===== src/rtl/pwm_fade_channel.sv =====
// ============================================================================
// Module      : pwm_fade_channel
// Description : One LED channel PWM driver; duty updates (jump or one-LSB fade
//               steps) are applied only on PWM period boundaries.
// Revision    : 1.0
// ============================================================================
`default_nettype none

module pwm_fade_channel #(
    parameter int WIDTH        = 8,
    parameter int PRESCALE     = 4,
    parameter int FADE_PERIODS = 2
) (
    input  logic             clk,
    input  logic             rst_n,
    input  logic             enable,
    input  logic             fade_en,
    input  logic [WIDTH-1:0] target_duty,
    output logic             pwm_out,
    output logic [WIDTH-1:0] cur_duty,
    output logic             busy,
    output logic             period_start
);

    localparam int c_PRE_W  = (PRESCALE > 1) ? $clog2(PRESCALE) : 1;
    localparam int c_FADE_W = (FADE_PERIODS > 1) ? $clog2(FADE_PERIODS) : 1;

    localparam logic [c_PRE_W-1:0]  c_PRE_MAX  = c_PRE_W'(PRESCALE - 1);
    localparam logic [c_FADE_W-1:0] c_FADE_MAX = c_FADE_W'(FADE_PERIODS - 1);
    localparam logic [WIDTH-1:0]    c_CNT_MAX  = '1;

    localparam logic [1:0] c_ST_IDLE = 2'b00;
    localparam logic [1:0] c_ST_UP   = 2'b01;
    localparam logic [1:0] c_ST_DOWN = 2'b10;

    logic [c_PRE_W-1:0]  r_pre_cnt;
    logic [WIDTH-1:0]    r_pwm_cnt;
    logic [c_FADE_W-1:0] r_fade_cnt;
    logic [WIDTH-1:0]    r_cur_duty;
    logic [1:0]          r_state;
    logic                r_period_start;

    logic                w_tick;
    logic                w_boundary;
    logic                w_fade_last;
    logic [1:0]          w_nxt_state;
    logic [WIDTH-1:0]    w_nxt_cur;
    logic [c_FADE_W-1:0] w_nxt_fade;

    assign w_tick      = enable && (r_pre_cnt == c_PRE_MAX);
    assign w_boundary  = w_tick && (r_pwm_cnt == c_CNT_MAX);
    assign w_fade_last = (r_fade_cnt == c_FADE_MAX);

    // Timebase: held at zero while disabled so a re-enable starts a clean period.
    always_ff @(posedge clk or negedge rst_n) begin
        if (!rst_n) begin
            r_pre_cnt      <= '0;
            r_pwm_cnt      <= '0;
            r_period_start <= 1'b0;
        end else if (!enable) begin
            r_pre_cnt      <= '0;
            r_pwm_cnt      <= '0;
            r_period_start <= 1'b0;
        end else begin
            r_pre_cnt      <= (r_pre_cnt == c_PRE_MAX) ? '0 : r_pre_cnt + c_PRE_W'(1);
            if (w_tick) begin
                r_pwm_cnt <= r_pwm_cnt + WIDTH'(1);
            end
            r_period_start <= w_boundary;
        end
    end

    always_ff @(posedge clk or negedge rst_n) begin
        if (!rst_n) begin
            r_state    <= c_ST_IDLE;
            r_cur_duty <= '0;
            r_fade_cnt <= '0;
        end else begin
            r_state    <= w_nxt_state;
            r_cur_duty <= w_nxt_cur;
            r_fade_cnt <= enable ? w_nxt_fade : '0;
        end
    end

    always_comb begin
        w_nxt_state = r_state;
        w_nxt_cur   = r_cur_duty;
        w_nxt_fade  = r_fade_cnt;
        if (r_state != c_ST_IDLE && r_state != c_ST_UP && r_state != c_ST_DOWN) begin
            w_nxt_state = c_ST_IDLE;
        end else if (w_boundary) begin
            if (!fade_en) begin
                w_nxt_cur   = target_duty;
                w_nxt_state = c_ST_IDLE;
                w_nxt_fade  = '0;
            end else begin
                case (r_state)
                    c_ST_UP: begin
                        // A target at or below the current level reverses without stepping.
                        if (target_duty <= r_cur_duty) begin
                            w_nxt_state = (target_duty < r_cur_duty) ? c_ST_DOWN : c_ST_IDLE;
                            w_nxt_fade  = '0;
                        end else if (w_fade_last) begin
                            w_nxt_cur  = r_cur_duty + WIDTH'(1);
                            w_nxt_fade = '0;
                            if (r_cur_duty + WIDTH'(1) == target_duty) begin
                                w_nxt_state = c_ST_IDLE;
                            end
                        end else begin
                            w_nxt_fade = r_fade_cnt + c_FADE_W'(1);
                        end
                    end
                    c_ST_DOWN: begin
                        if (target_duty >= r_cur_duty) begin
                            w_nxt_state = (target_duty > r_cur_duty) ? c_ST_UP : c_ST_IDLE;
                            w_nxt_fade  = '0;
                        end else if (w_fade_last) begin
                            w_nxt_cur  = r_cur_duty - WIDTH'(1);
                            w_nxt_fade = '0;
                            if (r_cur_duty - WIDTH'(1) == target_duty) begin
                                w_nxt_state = c_ST_IDLE;
                            end
                        end else begin
                            w_nxt_fade = r_fade_cnt + c_FADE_W'(1);
                        end
                    end
                    default: begin
                        w_nxt_fade = '0;
                        if (target_duty > r_cur_duty) begin
                            w_nxt_state = c_ST_UP;
                        end else if (target_duty < r_cur_duty) begin
                            w_nxt_state = c_ST_DOWN;
                        end
                    end
                endcase
            end
        end
    end

    assign pwm_out      = enable && (r_pwm_cnt < r_cur_duty);
    assign cur_duty     = r_cur_duty;
    assign busy         = (r_state != c_ST_IDLE);
    assign period_start = r_period_start;

endmodule

`default_nettype wire


===== config.mk =====
export PLATFORM = asap7
export DESIGN_NAME = pwm_fade_channel
export DESIGN_NICKNAME = d
export VERILOG_FILES = /design/src/rtl/pwm_fade_channel.sv
export SDC_FILE = /design/constraint.sdc
export NUM_CORES = 1
export LEC_CHECK = 0
export BUFFER_PORTS_ARGS = -buffer_cell BUFx2_ASAP7_75t_R
export CAP_MARGIN = 20
export CORE_ASPECT_RATIO = 0.7
export CORE_UTILIZATION = 60
export CORNER = BC
export DETAILED_ROUTE_END_ITERATION = 16
export GPL_TIMING_DRIVEN = 1
export PLACE_DENSITY = 0.86
export SYNTH_ARGS = -nofsm -noshare
export SYNTH_HDL_FRONTEND = slang
export SYNTH_SLANG_ARGS = --single-unit
export TNS_END_PERCENT = 100

===== constraint.sdc =====
# times in ps, capacitances in fF
create_clock -name clk -period 642 [get_ports clk]
set_input_delay 64.2 -clock clk [delete_from_list [all_inputs] [get_ports clk]]
set_output_delay 64.2 -clock clk [all_outputs]
set_load 2 [all_outputs]

==> metrics.yaml, run 1 <==
status: "completed"
fin_area_sq_um: 34.7
critical-path-max-stage-delay_ps: 97
cts_tree: "built"
crit_chain: "INVx1, AND2x2, MAJx2, MAJx2, MAJx2, MAJx2, AO221x1, AO32x1, BUFx2"
core_sq_um: 52.0
post-place-cells: 323
drtAntennaViolNets: 0
start_util_pct: 62.7
synth.area.top_cells: "DFFASRHQNx1 26%, NAND2x1 5.9%, XNOR2x2 5.4%"
netlist_area_sq_um: 32.6
drt_wl_total_um: 641
drv_cap: 0
diodes: 0
grt_max_degree: 23
clk_pin_slew_ps: 30
synth_seq_area_share_pct: 25.6
cp_common_cell: "MAJx2"
rows: 22
setup_viol: 0
ctsHtreeMaxLevel: 1
relSlewSlack_pct: 60.9
area_growth_pct: 6.67
p_leak_nw: 22.3
synthDistinctLibCells: 37
worst_hold_path_type: "input port to asynchronous set/reset pin"
grt_pass1_wl_mm: 1.04
portBuffers: 22
dieArea_sq_um: 88.2
worst_r2r_path_depth: 8
layout.nets: 296
cts.sinks: 22
viasPerCell: 7.50
critPathLaunchType: "register"
die_width_um: 10.8
cts_buffer_depth: 2
cts_setup_buffers: 0
ys.flop_type: "DFFASRHQNx1"
numCtsBuffers: 3
fmax_mhz: 2540
final_core_util_pct: 66.9
synth_common_cells: "22 x DFFASRHQNx1, 22 x NAND2x1, 19 x INVx1"
grt_use_total_pct: 9.21
end_kind: "primary output"
multi_input_area_sq_um: 21.3
grt-ovfl-total: 0
powerDensity_mw_per_mm2: 2500
fillers: 300
vias: 2453
gp_congestion: 0.540
cp_data_required_time_ps: 578
ctsResizeCount: 0
place_hpwl_um: 482
die_h_um: 8.16
min_period_ps: 394
cp.depth: 9
placed_cell_area_sq_um: 34.4
async_flop_share_pct: 100
rsz0062_at_grt: "false"
tns_ps: 0
synth-seq-cells: 22
syn_area_per_cell_sq_um: 0.126
drv_slew: 0
final-hold-violation-count: 0
drive_gt1_share_pct: 32.2
insertion_delay_ps: 37
finalCritPeriodShare_pct: 61.4
instances_no_fill: 327
clock_skew_ps: 4.10
drt_first_pass_iters: 4
hold_buffers: 0
crit_type: "register to primary output"
cpMaxStageDelayCell: "DFFASRHQNx1"
grt_pass1_vias: 2135
timing.critical_path.buf_inv: 2
synth_top_area_cell: "DFFASRHQNx1"
io_pins: 23
crit_family: "flip-flops"
yosys_warnings: 1
wire_per_inst_um: 1.96
worstPathArrival_ps: 330
cts-root-buf: "BUFx2"
worstMarginPinSlew_ps: 125
syn_inst: 259
yosysTopAreaCellShare_pct: 25.6
seq_area_sq_um: 8.34
whs_ps: 31.6
cp_max_fo: 22
ir_worst_vdd_uv: 1470
drc: 0
drt-initial-drc-count: 52
## final timing paths
path / slack [ps] / startpoint / to
worst max-delay path: 248 / cur_duty[0]$_DFFE_PN0P_ / pwm_out
worst min-delay path: 32 / rst_n / cur_duty[3]$_DFFE_PN0P_
worst max register to register: 324 / cur_duty[0]$_DFFE_PN0P_ / cur_duty[3]$_DFFE_PN0P_
worst min register to register: 53 / r_fade_cnt$_DFFE_PN0P_ / r_fade_cnt$_DFFE_PN0P_
max in group asynchronous: 590 / rst_n / cur_duty[6]$_DFFE_PN0P_
min in group clk: 45 / target_duty[5] / cur_duty[5]$_DFFE_PN0P_
## kinds of logic (layout without fill, tap and decap cells)
logic type | Yosys count | count (layout) | share of synthesized area [%]
AOI/OAI and AO/OA | 63 | 63 | 22.9
buffers and inverters | 42 | 45 | 8.77
other | 1 | 22 | 0.134
DFF | 22 | 22 | 25.6
adders and majority gates | 4 | 4 | 1.61
and+or+nand+nor | 104 | 104 | 29.6
xor gates and xnor gates | 23 | 23 | 11.4
## worst reg2reg max path, stage delays in order, from the launching register on
cell and delay, ps:
DFFASRHQNx1 94, NAND2x1 37, AND5x1 33, AND4x1 32, OR3x1 19, AO221x1 24, AO21x2 36, NOR2x1 22
AOI21x1 12
## cell type report
type	instances	area share [%]
Timing Repair Buffer	22	4.62
Tap cell	44	3.69
Tie cell	22	2.77
Multi-Input combinational cell	194	61.4
Clock buffer	4	1.13
Inverter	19	2.39
Sequential cell	22	24.0
## through the flow
stage                     total power [mW]  setup slack [ps]
after floorplan                     0.0548               340
after global placement              0.0576               297
after detailed placement            0.0578               294
after CTS                           0.0871               249
after global routing                0.0893               238
final                               0.0869               248
## registers in the layout, summed over array words and instances (netlist names)
register,cells
r_pwm_cnt,8
cur_duty,8
r_pre_cnt,2
period_start,1
r_fade_cnt,1
r_state,2
## cells in the final DEF, fill, tap and decap left out, drive strengths merged
| master | n |
|---|---|
| AOI22 | 1 |
| INV | 19 |
| NAND2 | 22 |
| OA31 | 1 |
| OA21 | 7 |
| OR2 | 5 |
| NOR3 | 1 |
| AOI221 | 1 |
| BUF | 26 |
| XNOR2 | 12 |
| NOR2 | 13 |
| AO32 | 3 |
| AO22 | 2 |
| AND2 | 15 |
| MAJ | 4 |
| NAND3 | 1 |
| AO21 | 15 |
| AND5 | 3 |
| OAI22 | 6 |
| DFFASRHQN | 22 |
| AOI21 | 6 |
| AO211 | 1 |
| XOR2 | 11 |
| OR4 | 5 |
| AND3 | 16 |
| OR5 | 5 |
| OAI21 | 10 |
| OA211 | 7 |
| OR3 | 13 |
| AND4 | 5 |
| TIEHI | 22 |
| AO221 | 3 |
## routing by layer
layer  routed length, um  track usage (%)
M2                   231             23.7
M3                   300             17.1
M4                    95             2.68
M5                    13             1.45
M6                     0                0
M7                     0                0
## report_power, final
part / leakage [nW] / switching (mW) / internal, mW
clock network: 0.283 / 0.0168 / 0.0134
registers: 2.49 / 0.000862 / 0.0359
logic: 19.5 / 0.0114 / 0.00856
No activity file was read; power rests on OpenSTA's default activity.
==> run 2: changes to the inputs <==
==> constraint.sdc (replaced) <==
# times in ps, capacitances in fF
create_clock -name clk -period 410 [get_ports clk]
set_input_delay 41 -clock clk [delete_from_list [all_inputs] [get_ports clk]]
set_output_delay 41 -clock clk [all_outputs]
set_load 2 [all_outputs]
==> run 2 against run 1 <==
Register-to-register slack worse by 230 ps. Critical path depth stayed put. Cell area hardly changed. First-iteration DRC count is 40% higher. Combinational power is 56% higher. Die area stayed put. Highest routed layer unchanged. Sequential share of layout area hardly changed. Sequential power is 57% higher. Routed wire length is 0.78% higher. Final cell count is 0.31% higher.
==> metrics.yaml, run 2 (same netlist as run 1, synthesis figures left out) <==
status: "completed"
worstPathArrival_ps: 310
tns_ps: 0
clk_pin_slew_ps: 32
cp_max_fo: 14
layout.nets: 297
drtAntennaViolNets: 0
internal_power_mw: 0.0812
crit_family: "flip-flops"
drive_gt1_share_pct: 32.4
p_leak_nw: 22.3
rows: 22
ctsResizeCount: 0
power_frac_comb_pct: 24.4
finalCritPeriodShare_pct: 85.6
drv_cap: 0
fmax_mhz: 2850
ir_worst_vdd_uv: 1840
relSlewSlack_pct: 71.7
place_hpwl_um: 492
drt-initial-drc-count: 73
drv_slew: 0
wire_per_inst_um: 1.97
route.m3.wl_um: 290
hold_buffers: 0
pwr-share-clk_pct: 30.7
p_seq_share_pct: 44.9
setup_viol: 0
vias: 2515
insertion_delay_ps: 39
min_period_ps: 351
powerDensity_mw_per_mm2: 3700
grt_pass1_wl_mm: 1.06
core_sq_um: 52.0
cpMaxStageDelayCell: "DFFASRHQNx1"
fillers: 288
dr.max_layer_used: "M5"
grt_pass1_vias: 2154
cp_common_cell: "MAJx2"
cts_tree: "built"
clock_skew_ps: 4.88
ctsHtreeMaxLevel: 1
switchingPower_mw: 0.0472
cts_buffer_depth: 2
grt-ovfl-total: 0
area_growth_pct: 6.62
diodes: 0
gp_congestion: 0.536
final-hold-violation-count: 0
portBuffers: 22
grt_max_degree: 23
cts-root-buf: "BUFx2"
die_h_um: 8.16
layout_common_cells: "25 x BUFx2, 22 x NAND2x1, 22 x DFFASRHQNx1, 22 x TIEHIx1, 19 x INVx1"
dieArea_sq_um: 88.2
drc: 0
grt_use_total_pct: 9.48
p_sw_share_pct: 36.8
end_kind: "primary output"
timing.critical_path.buf_inv: 2
numCtsBuffers: 3
final_common_cell: "BUFx2"
route.m4.wl_um: 83
drt_wl_total_um: 646
cts_setup_buffers: 0
critical-path-max-stage-delay_ps: 80
p_total_mw: 0.128
start_util_pct: 62.7
crit_type: "register to primary output"
critPathLaunchType: "register"
worstMarginPinSlew_ps: 90.5
drt_first_pass_iters: 4
viasPerCell: 7.67
die_width_um: 10.8
rsz0062_at_grt: "false"
crit_chain: "INVx1, AND2x2, MAJx2, MAJx2, MAJx2, MAJx2, AO221x1, AO32x1, BUFx2"
cp_data_required_time_ps: 369
m2_length_um: 254
worst_hold_path_type: "input port to asynchronous set/reset pin"
cts.sinks: 22
io_pins: 23
run 2: cell count changes in the layout (fill, tap and decap cells not counted), sizes merged:
cell / previous run / this run
INV: 19 / 20
run 2: power groups by stage:
stage	Sequential [mW]	Clock (mW)	Combinational, mW
6_report	0.0577	0.0394	0.0313
5_1_grt	0.0578	0.0420	0.0328
4_1_cts	0.0577	0.0407	0.0311
3_5_place_dp	0.0595	0	0.0311
3_3_place_gp	0.0595	0	0.0309
2_1_floorplan	0.0593	0	0.0266
run 2: through the flow:
step / cells / utilization [%] / setup WS [ps] / instance area (sq um) / hold slack [ps]
global placement: 324 / 66.3 / 107 / 34.4 / 51.8
floorplan: 280 / - / 132 / 33.5 / 24.1
finish: 328 / 66.8 / 59.0 / 34.7 / 7.12
global route: 328 / 66.8 / 52.5 / 34.7 / 8.41
CTS: 328 / 66.8 / 61.0 / 34.7 / 9.20
detailed placement: 324 / 66.3 / 103 / 34.4 / 52.1
run 2: path summary, 6_finish.rpt:
path | from | endpoint | slack [ps] | depth (start not counted)
max | cur_duty[0]$_DFFE_PN0P_ | pwm_out | 59 | 9
min | rst_n | cur_duty[4]$_DFFE_PN0P_ | 7 | 1
max reg2reg | cur_duty[0]$_DFFE_PN0P_ | cur_duty[3]$_DFFE_PN0P_ | 92 | 9
min reg2reg | r_fade_cnt$_DFFE_PN0P_ | r_fade_cnt$_DFFE_PN0P_ | 53 | 2
max in group asynchronous | rst_n | cur_duty[6]$_DFFE_PN0P_ | 381 | 1
min in group clk | target_duty[5] | cur_duty[5]$_DFFE_PN0P_ | 21 | 3
run 2: layout make-up:
cell class              count  area (sq um)  share of cell area (%)
multi-input cells         194          21.3                    61.4
clock inverters             1        0.0729                   0.210
repair buffers             23          1.69                    4.87
flip-flops and latches     22          8.34                    24.0
clock buffers               3         0.219                   0.630
tie cells                  22         0.962                    2.77
well taps                  44          1.28                    3.69
inverters                  19         0.831                    2.39
run 2: routing by layer:
layer	vias to the layer above	track usage [%]
M4	23	2.40
M7	-	0
M1	934	-
M5	0	1.79
M3	192	16.5
M2	1366	25.9
M6	0	0
==> run 3: changes to the inputs <==
--- a/config.mk
+++ b/config.mk
@@ -8,11 +8,11 @@
 export BUFFER_PORTS_ARGS = -buffer_cell BUFx2_ASAP7_75t_R
 export CAP_MARGIN = 20
 export CORE_ASPECT_RATIO = 0.7
-export CORE_UTILIZATION = 60
+export CORE_UTILIZATION = 54
 export CORNER = BC
 export DETAILED_ROUTE_END_ITERATION = 16
 export GPL_TIMING_DRIVEN = 1
-export PLACE_DENSITY = 0.86
+export PLACE_DENSITY = 0.82
 export SYNTH_ARGS = -nofsm -noshare
 export SYNTH_HDL_FRONTEND = slang
 export SYNTH_SLANG_ARGS = --single-unit
==> constraint.sdc (replaced) <==
# times in ps, capacitances in fF
create_clock -name clk -period 300 [get_ports clk]
set_input_delay 30 -clock clk [delete_from_list [all_inputs] [get_ports clk]]
set_output_delay 30 -clock clk [all_outputs]
set_load 2 [all_outputs]
==> run 3 against run 2 <==
Core utilization fell by 3.7 points. Die area rose by 8.7%. Worst hold slack gained 1.2 ps. Global-route usage shrank 0.97 points. Power grew 35%. Via count rose by 2.3%. Register-to-register slack got worse by 82 ps.
==> metrics.yaml, run 3 (same netlist as run 1, synthesis figures left out) <==
status: "completed"
reg2reg_to: "cur_duty[3]$_DFFE_PN0P_"
crit_chain: "BUFx6f, INVx1, AND2x2, MAJx2, MAJx2, MAJx2, MAJx2, AO221x1, AO32x1, BUFx2"
grt_use_total_pct: 8.51
dieArea_sq_um: 95.9
p_total_mw: 0.174
rows: 23
instances_no_fill: 346
area_growth_pct: 11.2
placed_cell_area_sq_um: 35.5
cp_common_cell: "MAJx2"
drive_gt1_share_pct: 36.0
ctsHtreeMaxLevel: 1
layout.nets: 313
cts.sinks: 22
viasPerCell: 7.43
p_leak_nw: 24.1
cts-root-buf: "BUFx2"
worstPathArrival_ps: 261
drv_slew: 0
whs_ps: 8.31
worst_r2r_path_depth: 10
pre_cts_slack_ps: 29.9
crit_family: "adder cells"
grt_pass1_vias: 2186
fmax_mhz: 3440
cts_buffer_depth: 2
grt_max_degree: 23
worstMarginPinSlew_ps: 85.6
cts_tree: "built"
drt-initial-drc-count: 66
layout_common_cells: "27 x BUFx2, 22 x NAND2x1, 22 x DFFASRHQNx1, 22 x TIEHIx1, 19 x INVx1"
regToRegSetupSlack_ps: 10
ir_worst_vdd_uv: 3010
post-place-cells: 337
worst_hold_path_type: "input port to asynchronous set/reset pin"
crit_type: "register to primary output"
layout_setup_ws_ps: 8.89
final-hold-violation-count: 0
io_pins: 23
fillers: 318
clk_pin_slew_ps: 31
finalCritPeriodShare_pct: 97.0
final_common_cell: "BUFx2"
setup_viol: 0
die_width_um: 11.3
drt_wl_total_um: 639
critPathLaunchType: "register"
critical-path-max-stage-delay_ps: 49
vias: 2572
final_core_util_pct: 63.2
relSlewSlack_pct: 73.2
drt_first_pass_iters: 3
timing.critical_path.buf_inv: 3
place_hpwl_um: 487
end_kind: "primary output"
drv_cap: 0
rsz0062_at_grt: "false"
cp_max_fo: 2
grt_pass1_wl_mm: 1.04
core_sq_um: 57.3
tns_ps: 0
drtAntennaViolNets: 0
start_util_pct: 56.8
cpMaxStageDelayCell: "DFFASRHQNx1"
wire_per_inst_um: 1.85
numCtsBuffers: 3
diodes: 0
clock_skew_ps: 4.01
cp_data_required_time_ps: 270
min_period_ps: 291
fin_area_sq_um: 36.2
die_h_um: 8.50
insertion_delay_ps: 37
powerDensity_mw_per_mm2: 4800
grt-ovfl-total: 0
drc: 0
gp_congestion: 0.583
r2r-start: "cur_duty[0]$_DFFE_PN0P_"
portBuffers: 22
run 3: cell count changes in the layout (fill, tap and decap cells not counted):
cell / before / now
BUFx3: 1 / 14
BUFx2: 25 / 27
BUFx6f: 0 / 1
run 3: cell type report:
type                    count  area (sq um)  share of cell area [%]
well taps                  46          1.34                    3.70
tie cells                  22         0.962                    2.66
inverters                  19         0.831                    2.29
clock inverters             1        0.0729                   0.201
flip-flops and latches     22          8.34                    23.0
clock buffers               3         0.219                   0.604
repair buffers             39          3.12                    8.62
multi-input cells         194          21.3                    58.9
run 3: power by group:
part	switching (mW)	leakage [nW]	internal [mW]
Sequential	0.00181	2.49	0.0769
Combinational	0.0245	21.5	0.0185
Clock	0.0365	0.179	0.0156
run 3: worst max-delay path by stage:
stage,cells after the start,slack (ps),from,endpoint
global placement,8,33,cur_duty[4]$_DFFE_PN0P_,cur_duty[3]$_DFFE_PN0P_
floorplan,10,32,r_pre_cnt[0]$_DFF_PN0_,cur_duty[0]$_DFFE_PN0P_
detailed placement,8,30,cur_duty[4]$_DFFE_PN0P_,cur_duty[3]$_DFFE_PN0P_
CTS,10,0.2,cur_duty[0]$_DFFE_PN0P_,pwm_out
finish,10,9,cur_duty[0]$_DFFE_PN0P_,pwm_out
global route,10,3,cur_duty[0]$_DFFE_PN0P_,pwm_out
run 3: metal layers:
metal | vias to the layer above | routed length (um) | GRT usage (%)
M1 | 965 | - | -
M2 | 1414 | 261 | 22.1
M3 | 178 | 288 | 15.7
M4 | 15 | 78 | 2.18
M5 | 0 | 10 | 1.34
M6 | 0 | 0 | 0
M7 | - | 0 | 0
run 3: timing repair:
action | 4_1_cts | 5_1_grt
hold buffers | 1 | 0
setup buffers | 1 | 2
endpoints found under the setup margin | 1 | 1
gates cloned | 1 | 0
hold endpoints to repair | 13 | 0
resized for setup | 0 | 0
